File: src/rtl/rt_msg_ctrl.sv
// MKIO remote-terminal message controller: decodes command words, moves data words
// between the bus and the dev2/dev4 subaddress RAMs, and times the status reply.
module rt_msg_ctrl #(
  parameter logic [4:0]  RT_ADDR     = 5'd1,
  parameter logic [4:0]  RX_SUBADDR  = 5'd2,
  parameter logic [4:0]  TX_SUBADDR  = 5'd4,
  parameter int unsigned CLK_PER_US  = 32,
  parameter int unsigned RESP_DLY_US = 5,
  parameter int unsigned WORD_TMO_US = 24
) (
  input  logic        clk,
  input  logic        reset,
  input  logic        rx_valid,
  input  logic        rx_csw,
  input  logic [15:0] rx_data,
  input  logic        rx_err,
  output logic        mem2_we,
  output logic [4:0]  mem2_addr,
  output logic [15:0] mem2_wdata,
  output logic        busy_dev2,
  output logic [4:0]  mem4_addr,
  input  logic [15:0] mem4_rdata,
  output logic        busy_dev4,
  output logic        tx_start,
  output logic        tx_csw,
  output logic [15:0] tx_data,
  input  logic        tx_busy
);

  // tmr holds the number of cycles elapsed since the cycle of the last accepted word
  localparam logic [15:0] RESP_LAST = 16'(RESP_DLY_US * CLK_PER_US - 1);
  localparam logic [15:0] WORD_TMO  = 16'(WORD_TMO_US * CLK_PER_US);

  typedef enum logic [2:0] {
    IDLE, RX_DATA, RESP_WAIT, TX_STATUS, TX_FETCH, TX_DATA, DONE
  } state_t;

  state_t      state, state_nxt;
  logic [5:0]  cnt, n_words;
  logic [15:0] tmr, tx_word;
  logic        tr_msg, sa_ok, msg_err, fetch_ph, start_d;

  logic        cmd_hit, cmd_tr, cmd_sa_ok;
  logic [4:0]  cmd_sa, cmd_wc;
  logic        accept_cmd, data_good, abort_rx;

  assign cmd_tr    = rx_data[10];
  assign cmd_sa    = rx_data[9:5];
  assign cmd_wc    = rx_data[4:0];
  assign cmd_sa_ok = cmd_tr ? (cmd_sa == TX_SUBADDR) : (cmd_sa == RX_SUBADDR);
  assign cmd_hit   = rx_valid && rx_csw && !rx_err &&
                     (rx_data[15:11] == RT_ADDR) && (rx_data[15:11] != 5'h1F);

  always_ff @(posedge clk or posedge reset) begin
    if (reset) state <= IDLE;
    else       state <= state_nxt;
  end

  always_comb begin
    state_nxt  = state;
    accept_cmd = 1'b0;
    data_good  = 1'b0;
    abort_rx   = 1'b0;
    case (state)
      IDLE: accept_cmd = cmd_hit;
      RX_DATA: begin
        if (rx_valid) begin
          if (rx_csw || rx_err) begin
            // a command word both aborts this message and may start the next one
            abort_rx   = 1'b1;
            state_nxt  = IDLE;
            accept_cmd = cmd_hit;
          end else begin
            data_good = 1'b1;
            if (cnt + 6'd1 == n_words) state_nxt = RESP_WAIT;
          end
        end else if (tmr >= WORD_TMO) begin
          abort_rx  = 1'b1;
          state_nxt = IDLE;
        end
      end
      RESP_WAIT: if (tmr == RESP_LAST) state_nxt = TX_STATUS;
      TX_STATUS: if (tx_start) state_nxt = (tr_msg && sa_ok) ? TX_FETCH : DONE;
      TX_FETCH:  if (fetch_ph) state_nxt = TX_DATA;
      TX_DATA:   if (tx_start) state_nxt = (cnt + 6'd1 < n_words) ? TX_FETCH : DONE;
      DONE:      if (!start_d && !tx_busy) state_nxt = IDLE;
      default:   state_nxt = IDLE;
    endcase
    if (accept_cmd) state_nxt = cmd_tr ? RESP_WAIT : RX_DATA;
  end

  // start_d masks the cycle before the encoder raises tx_busy
  always_comb begin
    tx_start  = 1'b0;
    tx_csw    = 1'b0;
    tx_data   = '0;
    mem4_addr = '0;
    case (state)
      TX_STATUS: begin
        tx_start = !tx_busy && !start_d;
        tx_csw   = 1'b1;
        tx_data  = {RT_ADDR, msg_err, 10'b0};
      end
      TX_FETCH: mem4_addr = cnt[4:0];
      TX_DATA: begin
        tx_start = !tx_busy && !start_d;
        tx_data  = tx_word;
      end
      default: ;
    endcase
  end

  always_ff @(posedge clk or posedge reset) begin
    if (reset) begin
      cnt        <= '0;
      n_words    <= '0;
      tmr        <= '0;
      tx_word    <= '0;
      tr_msg     <= 1'b0;
      sa_ok      <= 1'b0;
      msg_err    <= 1'b0;
      fetch_ph   <= 1'b0;
      start_d    <= 1'b0;
      mem2_we    <= 1'b0;
      mem2_addr  <= '0;
      mem2_wdata <= '0;
      busy_dev2  <= 1'b0;
      busy_dev4  <= 1'b0;
    end else begin
      mem2_we  <= data_good && sa_ok;
      start_d  <= tx_start;
      fetch_ph <= (state == TX_FETCH) && !fetch_ph;
      if (data_good) begin
        mem2_addr  <= cnt[4:0];
        mem2_wdata <= rx_data;
      end
      if (state == TX_FETCH && fetch_ph) tx_word <= mem4_rdata;

      if (accept_cmd) begin
        tr_msg  <= cmd_tr;
        sa_ok   <= cmd_sa_ok;
        n_words <= (cmd_wc == '0) ? 6'd32 : {1'b0, cmd_wc};
        cnt     <= '0;
        tmr     <= 16'd1;
      end else begin
        if (data_good || (state == TX_DATA && tx_start)) cnt <= cnt + 6'd1;
        else if (state == TX_STATUS && tx_start)         cnt <= '0;
        if (data_good)                                   tmr <= 16'd1;
        else if (state == RX_DATA || state == RESP_WAIT) tmr <= tmr + 16'd1;
      end

      if (state == TX_STATUS && tx_start)                 msg_err <= 1'b0;
      else if (abort_rx || (accept_cmd && !cmd_sa_ok))    msg_err <= 1'b1;

      if (accept_cmd && !cmd_tr && cmd_sa == RX_SUBADDR)  busy_dev2 <= 1'b1;
      else if (abort_rx || (state == RESP_WAIT && state_nxt == TX_STATUS))
                                                          busy_dev2 <= 1'b0;

      if (accept_cmd && cmd_tr && cmd_sa == TX_SUBADDR)   busy_dev4 <= 1'b1;
      else if (state == DONE && state_nxt == IDLE)        busy_dev4 <= 1'b0;
    end
  end

endmodule

File: config.mk
export PLATFORM = asap7
export DESIGN_NAME = rt_msg_ctrl
export DESIGN_NICKNAME = d
export VERILOG_FILES = /design/src/rtl/rt_msg_ctrl.sv
export SDC_FILE = /design/constraint.sdc
export NUM_CORES = 1
export LEC_CHECK = 0
export ABC_AREA = 1
export BUFFER_PORTS_ARGS = -buffer_cell BUFx4_ASAP7_75t_R
export CAP_MARGIN = 10
export CORE_MARGIN = 3
export CORE_UTILIZATION = 50
export CORNER = TC
export CTS_BUF_LIST = BUFx8_ASAP7_75t_R BUFx16f_ASAP7_75t_R
export CTS_CLUSTER_DIAMETER = 15
export DETAILED_ROUTE_END_ITERATION = 10
export PLACE_DENSITY = 0.83
export SYNTH_ARGS = -nofsm -noshare
export SYNTH_HDL_FRONTEND = slang
export SYNTH_SLANG_ARGS = --single-unit
File: constraint.sdc
# times in ps, capacitances in fF
create_clock -name clk -period 370 [get_ports clk]
set_input_delay 74 -clock clk [delete_from_list [all_inputs] [get_ports clk]]
set_output_delay 74 -clock clk [all_outputs]
set_load 1 [all_outputs]
==> results of run 1 <==
==> metal layers <==
layer	global-route usage, %	share of wire, %
M6	0	0
M5	2.12	5.2
M2	10.8	30
M7	0	0
M4	3.83	16
M3	11.4	49
==> layout make-up <==
cell class	instances	area, um^2
timing repair buffer	96	9.74
multi-input combinational	286	28.9
clock buffer	11	1.92
inverter	74	3.44
fill	630	41.3
sequential	76	28.8
tap	80	2.33
tie	76	3.32
clock inverter	5	0.321
==> critical path, stage by stage, from the launching register on <==
cell	delay (ps)
DFFASRHQNx1	69
INVx2	17
AND2x4	30
NAND2x2	27
NAND2x2	25
NAND2x2	20
INVx4	12
BUFx4	24
==> worst min path at each step <==
| stage | start | to | cells after the start |
|---|---|---|---|
| final | mem4_rdata[7] | tx_word[7] | 2 |
| after CTS | mem4_rdata[7] | tx_word[7] | 2 |
| after detailed placement | tr_msg | tr_msg | 1 |
| after global placement | tr_msg | tr_msg | 1 |
| after global routing | mem4_rdata[12] | tx_word[12] | 2 |
| after floorplan | tr_msg | tr_msg | 1 |
==> cell families (layout without fill, tap and decap cells) <==
kind of cell	Yosys count	count (layout)	share of synthesized area, %
AO/OA/AOI/OAI	101	101	16.4
XOR/XNOR	2	2	0.512
adder cells (fa/ha/maj)	1	1	0.209
buffers and inverters	89	186	7.80
flip-flops	76	76	46.0
other	1	76	0.0698
AND/OR/NAND/NOR	182	182	29.0
==> flip-flops by register name (all words and copies together) (netlist names) <==
name / flops
mem2_we: 1
start_d: 1
busy_dev4: 1
n_words: 6
cnt: 6
mem2_wdata: 16
tr_msg: 1
fetch_ph: 1
tmr: 16
busy_dev2: 1
tx_word: 16
sa_ok: 1
msg_err: 1
mem2_addr: 5
state: 3
==> power groups by stage <==
stage | combinational, W | sequential [W] | clock (W)
2_1_floorplan | 0.000146 | 0.000263 | 0
3_3_place_gp | 0.000167 | 0.000267 | 0
3_5_place_dp | 0.000169 | 0.000268 | 0
4_1_cts | 0.000170 | 0.000264 | 0.000194
5_1_grt | 0.000184 | 0.000264 | 0.000202
6_report | 0.000175 | 0.000262 | 0.000193
==> timing repair <==
action	4_1_cts	5_1_grt
setup buffers	2	2
pin swaps	0	0
hold buffers	0	0
setup endpoints to repair	1	8
==> cells in the mapped netlist, drive strengths merged <==
cell type and number:
OA21 10, OR2 3, AND4 3, BUF 15, MAJ 1, NAND3 5
AO21 52, XNOR2 1, NOR2 66, OAI21 12, AO32 6, OR3 9
INV 74, NOR3 8, XOR2 1, OAI22 4, AOI21 15, OR4 7
AND2 15, TIEHI 1, NAND2 23, AO22 2, DFFASRHQN 76, AND3 43
==> through the flow <==
step | setup slack, ps | instance area, um^2 | util [%] | instances
6_report | 13.4 | 78.8 | 65.6 | 704
5_1_grt | 3.05 | 78.8 | 65.6 | 704
4_1_cts | 2.72 | 78.6 | 65.4 | 702
3_5_place_dp | 47.9 | 76.2 | 63.4 | 684
3_3_place_gp | 52.8 | 76.2 | 63.4 | 684
2_1_floorplan | 90.5 | 65.9 | - | 527
==> impl_metrics.json, run 1 <==
{
  "track_usage_pct": 5.74,
  "clk_pin_slew_ps": 17,
  "synth_seq_cells": 76,
  "startpoint": "state[2]",
  "crit_path_end": "tx_start",
  "arrival_ps": 283,
  "fp.dieH_um": 17.2,
  "wl_m4_um": 230,
  "drive_gt1_share_pct": 26.8,
  "finalCritPeriodShare_pct": 96.4,
  "wl_mm": 1.43,
  "clk_latency_ps": 54,
  "fin_nets": 657,
  "p_seq_share_pct": 41.6,
  "synth_cell_types": 37,
  "place_hpwl_mm": 1.15,
  "coreArea_um2": 120,
  "htree_num_levels": 3,
  "yosys-top-cells-area": "DFFASRHQNx1 (46%), NOR2x1 (8.7%), AO21x1 (7.0%), AND3x1 (5.7%), INVx1 (4.7%)",
  "synth_area_per_cell_um2": 0.139,
  "synth_area_um2": 62.6,
  "peakVddDrop_uv": 3220,
  "crit_type": "reg -> out",
  "root_buffer": "BUFx8",
  "cts_resized": 0,
  "grt_pass1_vias": 4258,
  "power.share.clock_pct": 30.6,
  "most-common-layout-cells": "BUFx4 (84), DFFASRHQNx1 (76), TIEHIx1 (76)",
  "end_kind": "output port",
  "p_per_area_nw_per_um2": 7990,
  "netlist.area_leader.share_pct": 46.0,
  "cts_inserted_buffers": 9,
  "start_util_pct": 52.1,
  "mostFrequentLayoutCell": "BUFx4",
  "start_kind": "register",
  "cts_buffer_depth": 2,
  "power.total_w": 0.000630,
  "crit_fanout": 9,
  "tns_ps": 0,
  "drtPass1Iterations": 4,
  "via_count": 4584,
  "fmax_ghz": 2.80,
  "cp_data_required_time_ps": 296,
  "status": "completed",
  "drt_iter0_markers": 203,
  "setup_violations": 0,
  "rsz0062_at_grt": "false",
  "max_cap_violations": 0,
  "clkSinkCount": 76,
  "slew_headroom_pct": 55.4,
  "yosys_warnings": 1,
  "reg2reg_slack_ps": 54,
  "ant_nets": 0,
  "grt_max_degree": 33,
  "hold_viol_final": 0,
  "cellInternalPower_w": 0.000409,
  "drc": 0,
  "synthToLayoutAreaGrowth_pct": 25.8,
  "p_sw_share_pct": 35.0,
  "die_w_um": 17.2,
  "worstMarginPinSlew_ps": 143,
  "yosys.area.top_type": "DFFASRHQNx1",
  "slew_viol_final": 0,
  "combPwrFrac_pct": 27.8,
  "switchingPower_w": 0.000221,
  "r2r_end": "cnt[0]",
  "grt_pass1_wl_mm": 2.21,
  "fin_hold_ws_ps": 47.1,
  "finClkSkew_ps": 3.55,
  "leakagePower_nw": 66.3,
  "dieArea_um2": 296,
  "worstReg2RegStart": "state[1]",
  "wl_per_cell_um": 2.03,
  "viasPerCell": 6.51,
  "seq_area_frac_synth_pct": 46.0,
  "placementRows": 40,
  "cts_tree": "built",
  "finalCriticalPeriod_ps": 357,
  "drt-m2-wl_um": 428,
  "diodes": 0,
  "wl_m3_um": 698,
  "synth_cells": 452,
  "gp_congestion": 0.562,
  "min_path_type": "in -> reg",
  "port_buffers": 84,
  "grt_overflow_total": 0,
  "io_pins": 85,
  "rr_worst_depth": 8
}
Note: power is estimated with default switching activity, not from simulation.
==> run 2, diff against run 1 <==
--- a/config.mk
+++ b/config.mk
@@ -15,6 +15,7 @@
 export CTS_CLUSTER_DIAMETER = 15
 export DETAILED_ROUTE_END_ITERATION = 10
 export PLACE_DENSITY = 0.83
+export RECOVER_POWER = 50
 export SYNTH_ARGS = -nofsm -noshare
 export SYNTH_HDL_FRONTEND = slang
 export SYNTH_SLANG_ARGS = --single-unit
==> impl_metrics.json, run 2 (synthesized netlist as in run 1, its figures left out) <==
{
  "hold_viol_final": 0,
  "worstReg2RegStart": "state[1]",
  "start_util_pct": 52.1,
  "worstMarginPinSlew_ps": 266,
  "wl_per_cell_um": 2.03,
  "max_cap_violations": 0,
  "dpl_cell_area_um2": 76.2,
  "drt_iter0_markers": 159,
  "port_buffers": 84,
  "drtPass1Iterations": 3,
  "clkSinkCount": 76,
  "coreArea_um2": 120,
  "postCtsSetupRepairBufs": 2,
  "cts_resized": 0,
  "grt_pass1_vias": 4258,
  "grt_overflow_total": 0,
  "tns_ps": 0,
  "setup_ws_ps": 12.6,
  "track_usage_pct": 5.74,
  "cellInternalPower_w": 0.000409,
  "finClkSkew_ps": 3.64,
  "gp_congestion": 0.562,
  "multi_input_area_um2": 28.8,
  "drc": 0,
  "mostFrequentLayoutCell": "BUFx4",
  "root_buffer": "BUFx8",
  "crit_fanout": 9,
  "fillCellCount": 631,
  "p_sw_share_pct": 35.0,
  "seqCellArea_um2": 28.8,
  "die_w_um": 17.2,
  "dieArea_um2": 296,
  "path_common_cell": "NAND2x2",
  "fin_hold_ws_ps": 47.1,
  "slew_headroom_pct": 16.9,
  "start_kind": "register",
  "finalCriticalPeriod_ps": 357,
  "rsz0062_at_grt": "false",
  "fp.dieH_um": 17.2,
  "htree_num_levels": 3,
  "cts_tree": "built",
  "grt_pass1_wl_mm": 2.21,
  "hp-start": "mem4_rdata[7]",
  "io_pins": 85,
  "arrival_ps": 283,
  "cp_data_required_time_ps": 296,
  "combPwrFrac_pct": 27.6,
  "stdcell_area_um2": 78.6,
  "wl_mm": 1.43,
  "cts_inserted_buffers": 9,
  "status": "completed",
  "diodes": 0,
  "fmax_ghz": 2.80,
  "crit_type": "reg -> out",
  "ant_nets": 0,
  "slowest_stage": "DFFASRHQNx1",
  "via_count": 4576,
  "switchingPower_w": 0.000220,
  "cts_hold_buf": 0,
  "startpoint": "state[2]",
  "peakVddDrop_uv": 3210,
  "drive_gt1_share_pct": 26.4,
  "place_hpwl_mm": 1.15,
  "p_seq_share_pct": 41.7,
  "most-common-layout-cells": "BUFx4 (84), DFFASRHQNx1 (76), TIEHIx1 (76)",
  "end_kind": "output port",
  "viasPerCell": 6.50,
  "setup_violations": 0,
  "min_path_type": "in -> reg",
  "leakagePower_nw": 66.0,
  "cts_buffer_depth": 2,
  "p_per_area_nw_per_um2": 8000,
  "fin_nets": 657,
  "post-place-ws_ps": 47.9,
  "placementRows": 40,
  "finalCritPeriodShare_pct": 96.6,
  "clk_latency_ps": 54,
  "slew_viol_final": 0,
  "reg.largest.list": "mem2_wdata (16), tmr (16), tx_word (16)",
  "synthToLayoutAreaGrowth_pct": 25.5,
  "grt_max_degree": 33,
  "cp_cell_sequence": "INVx2 -> AND2x4 -> NAND2x2 -> NAND2x2 -> NAND2x2 -> INVx4 -> BUFx4",
  "cpPeakStageDelay_ps": 69,
  "clk_pin_slew_ps": 17,
  "power.share.clock_pct": 30.7
}
-- run 2: power by group through the flow --
stage | Clock, W | Combinational [W] | Sequential (W)
after detailed placement | 0 | 0.000169 | 0.000268
after floorplan | 0 | 0.000146 | 0.000263
after global placement | 0 | 0.000167 | 0.000267
after CTS | 0.000194 | 0.000170 | 0.000264
after global routing | 0.000202 | 0.000182 | 0.000265
final | 0.000193 | 0.000174 | 0.000262
-- run 2: area by class of cell --
type | instances | area share (%)
flip-flops and latches | 76 | 36.6
inverters | 74 | 4.36
repair buffers | 96 | 12.3
clock inverters | 5 | 0.408
tie cells | 76 | 4.23
well taps | 80 | 2.97
clock buffers | 11 | 2.45
multi-input cells | 286 | 36.7
-- run 2: path summary, 6_finish.rpt --
check,slack (ps),to,depth (start not counted)
hold / removal,47,tx_word[7],2
hold reg to reg,58,tr_msg,1
min in group asynchronous,90,tx_word[4],2
setup reg to reg,58,tmr[9],10
setup / recovery,13,tx_start,7
max in group asynchronous,116,cnt[2],3
-- run 2: worst max-delay path, delay by kind of cell (launching register included) --
family / cells / cell delay (ps)
buffers and inverters: 3 / 54
DFF: 1 / 69
and+or+nand+nor: 4 / 103
-- run 2: stage by stage --
stage	util, %	std cells	total power [W]
2_1_floorplan	-	527	0.000409
3_3_place_gp	63.4	684	0.000434
3_5_place_dp	63.4	684	0.000437
4_1_cts	65.4	702	0.000628
5_1_grt	65.4	704	0.000649
6_report	65.4	704	0.000629
-- run 2: metal layers --
metal | vias to the layer above | share of wire [%] | track usage [%] | wire (um)
M1 | 1732 | - | - | -
M3 | 335 | 49 | 11.4 | 697
M6 | 2 | 0 | 0 | 0
M5 | 2 | 5.0 | 2.12 | 72
M7 | - | 0 | 0 | 0
M2 | 2438 | 30 | 10.8 | 423
M4 | 67 | 17 | 3.83 | 237
==> run 3, diff against run 2 <==
--- a/config.mk
+++ b/config.mk
@@ -5,7 +5,6 @@
 export SDC_FILE = /design/constraint.sdc
 export NUM_CORES = 1
 export LEC_CHECK = 0
-export ABC_AREA = 1
 export BUFFER_PORTS_ARGS = -buffer_cell BUFx4_ASAP7_75t_R
 export CAP_MARGIN = 10
 export CORE_MARGIN = 3
==> impl_metrics.json, run 3 <==
{
  "wl_per_cell_um": 2.03,
  "post-place-cells": 667,
  "clkSinkCount": 76,
  "violations": "slew limit",
  "clk_latency_ps": 54,
  "gp_congestion": 0.571,
  "netlist.area_leader.share_pct": 47.4,
  "hold_viol_final": 0,
  "start_util_pct": 52.7,
  "p_seq_share_pct": 37.5,
  "synthArstFlopShare_pct": 100,
  "synth_cell_types": 33,
  "diodes": 0,
  "slew_headroom_pct": -0.329,
  "die_w_um": 17.0,
  "fillCellCount": 583,
  "finalCriticalPeriod_ps": 361,
  "p_sw_share_pct": 34.1,
  "track_usage_pct": 5.68,
  "cellInternalPower_w": 0.000390,
  "start_kind": "register",
  "yosys-top-cells-area": "DFFASRHQNx1 (47%), OA21x2 (8.4%), OR2x2 (4.3%), INVx1 (4.2%), NAND2x1 (4.0%)",
  "wl_m3_um": 643,
  "seqCellArea_um2": 28.8,
  "grt_pass1_vias": 4192,
  "startpoint": "state[1]",
  "max_cap_violations": 0,
  "synth_area_um2": 60.8,
  "setup_violations": 0,
  "status": "complete, but fails checks",
  "viasPerCell": 6.70,
  "peakVddDrop_uv": 5240,
  "grt_overflow_total": 0,
  "port_buffers": 84,
  "ys.flop_type": "DFFASRHQNx1",
  "htree_num_levels": 3,
  "finalCritPeriodShare_pct": 97.5,
  "p_per_area_nw_per_um2": 7670,
  "place_hpwl_mm": 1.09,
  "coreArea_um2": 115,
  "cts_inserted_buffers": 9,
  "cp_data_required_time_ps": 296,
  "placementRows": 39,
  "switchingPower_w": 0.000202,
  "most-common-layout-cells": "BUFx4 (84), DFFASRHQNx1 (76), TIEHIx1 (76)",
  "clk_pin_slew_ps": 19,
  "root_buffer": "BUFx8",
  "crit_type": "reg -> out",
  "leakagePower_nw": 63.9,
  "drt-m2-wl_um": 450,
  "fmax_ghz": 2.77,
  "hp-start": "mem4_rdata[4]",
  "synth_most_common_cell": "DFFASRHQNx1",
  "slew_viol_final": 31,
  "worstMarginPinSlew_ps": 321,
  "crit_fanout": 15,
  "combPwrFrac_pct": 30.7,
  "seq_area_frac_synth_pct": 47.4,
  "yosys.area.top_type": "DFFASRHQNx1",
  "fin_util_pct": 66.8,
  "io_pins": 85,
  "final-instance-count-excl-fill": 684,
  "wl_m4_um": 202,
  "mostFrequentLayoutCell": "BUFx4",
  "fp.dieH_um": 17.0,
  "multi_input_area_um2": 27.7,
  "fin_nets": 639,
  "drive_gt1_share_pct": 38.3,
  "drtPass1Iterations": 4,
  "end_kind": "output port",
  "finClkSkew_ps": 3.80,
  "arrival_ps": 287,
  "power.total_w": 0.000592,
  "drc": 0,
  "reg.largest.list": "mem2_wdata (16), tmr (16), tx_word (16)",
  "synthTopCellsByCount": "DFFASRHQNx1 (76), INVx1 (59), OA21x2 (50)",
  "synthToLayoutAreaGrowth_pct": 26.9,
  "min_path_type": "in -> reg",
  "drt_iter0_markers": 94,
  "ant_nets": 0,
  "via_count": 4581,
  "grt_pass1_wl_mm": 2.11,
  "synth_cells": 434,
  "wl_mm": 1.39,
  "cts_buffer_depth": 2,
  "worstReg2RegStart": "tmr[2]",
  "synth_seq_cells": 76,
  "power.share.clock_pct": 31.8,
  "dieArea_um2": 290,
  "cts_tree": "built",
  "synth_area_per_cell_um2": 0.140,
  "yosys_warnings": 1,
  "grt_max_degree": 77
}
## run 3: final timing paths
check	slack (ps)	end	depth (start not counted)
worst max-delay path	9	tx_data[15]	6
worst min-delay path	48	tx_word[4]	2
worst max register to register	12	tmr[13]	6
worst min register to register	63	mem2_we	1
max in group asynchronous	189	n_words[5]	3
min in group asynchronous	123	busy_dev2	3
## run 3: power groups by stage
stage / sequential [W] / clock (W) / combinational [W]
2_1_floorplan: 0.000227 / 0 / 0.000125
3_3_place_gp: 0.000226 / 0 / 0.000177
3_5_place_dp: 0.000226 / 0 / 0.000180
4_1_cts: 0.000222 / 0.000191 / 0.000181
5_1_grt: 0.000223 / 0.000198 / 0.000192
6_report: 0.000222 / 0.000188 / 0.000182
## run 3: per-layer routing
layer | vias up | global-route usage (%)
M7 | - | 0
M5 | 2 | 2.57
M4 | 83 | 3.18
M2 | 2476 | 11.3
M3 | 309 | 10.9
M6 | 0 | 0
M1 | 1711 | -
## run 3: per-stage QoR
step	cell area (um^2)	hold WS, ps	setup slack [ps]	setup TNS [ps]
after detailed placement	74.9	65.7	18.2	0
after floorplan	64.1	60.3	0.0204	0
after global placement	74.9	64.0	22.2	0
after CTS	77.1	48.0	4.30	0
after global routing	77.1	44.8	-1.05	-1.75
final	77.1	48.1	9.17	0
## run 3: layout make-up
type,count,share of cell area (%)
clock buffers,9,2.04
tie cells,76,4.31
well taps,78,2.95
repair buffers,103,13.3
inverters,59,3.35
clock inverters,7,0.813
multi-input cells,276,35.9
flip-flops and latches,76,37.3
## run 3: kinds of logic after synthesis
family	Yosys count	synth area share, %
AOI/OAI and AO/OA	108	18.9
xor gates and xnor gates	9	2.37
buffers and inverters	81	7.00
DFF	76	47.4
other	1	0.0720
and+or+nand+nor	159	24.3
## run 3: what timing repair did
| item | in CTS | in global routing |
|---|---|---|
| hold buffers | 0 | 0 |
| gates resized for setup | 0 | 1 |
| setup buffers | 0 | 1 |
| endpoints found under the hold margin | 0 | 0 |
| setup endpoints to repair | 0 | 15 |
## run 3: critical path, cell delays in order (launching register included)
cell	delay (ps)
DFFASRHQNx1	62
BUFx3	29
INVx1	18
OR3x2	46
BUFx6f	30
NOR2x1	15
BUFx4	26
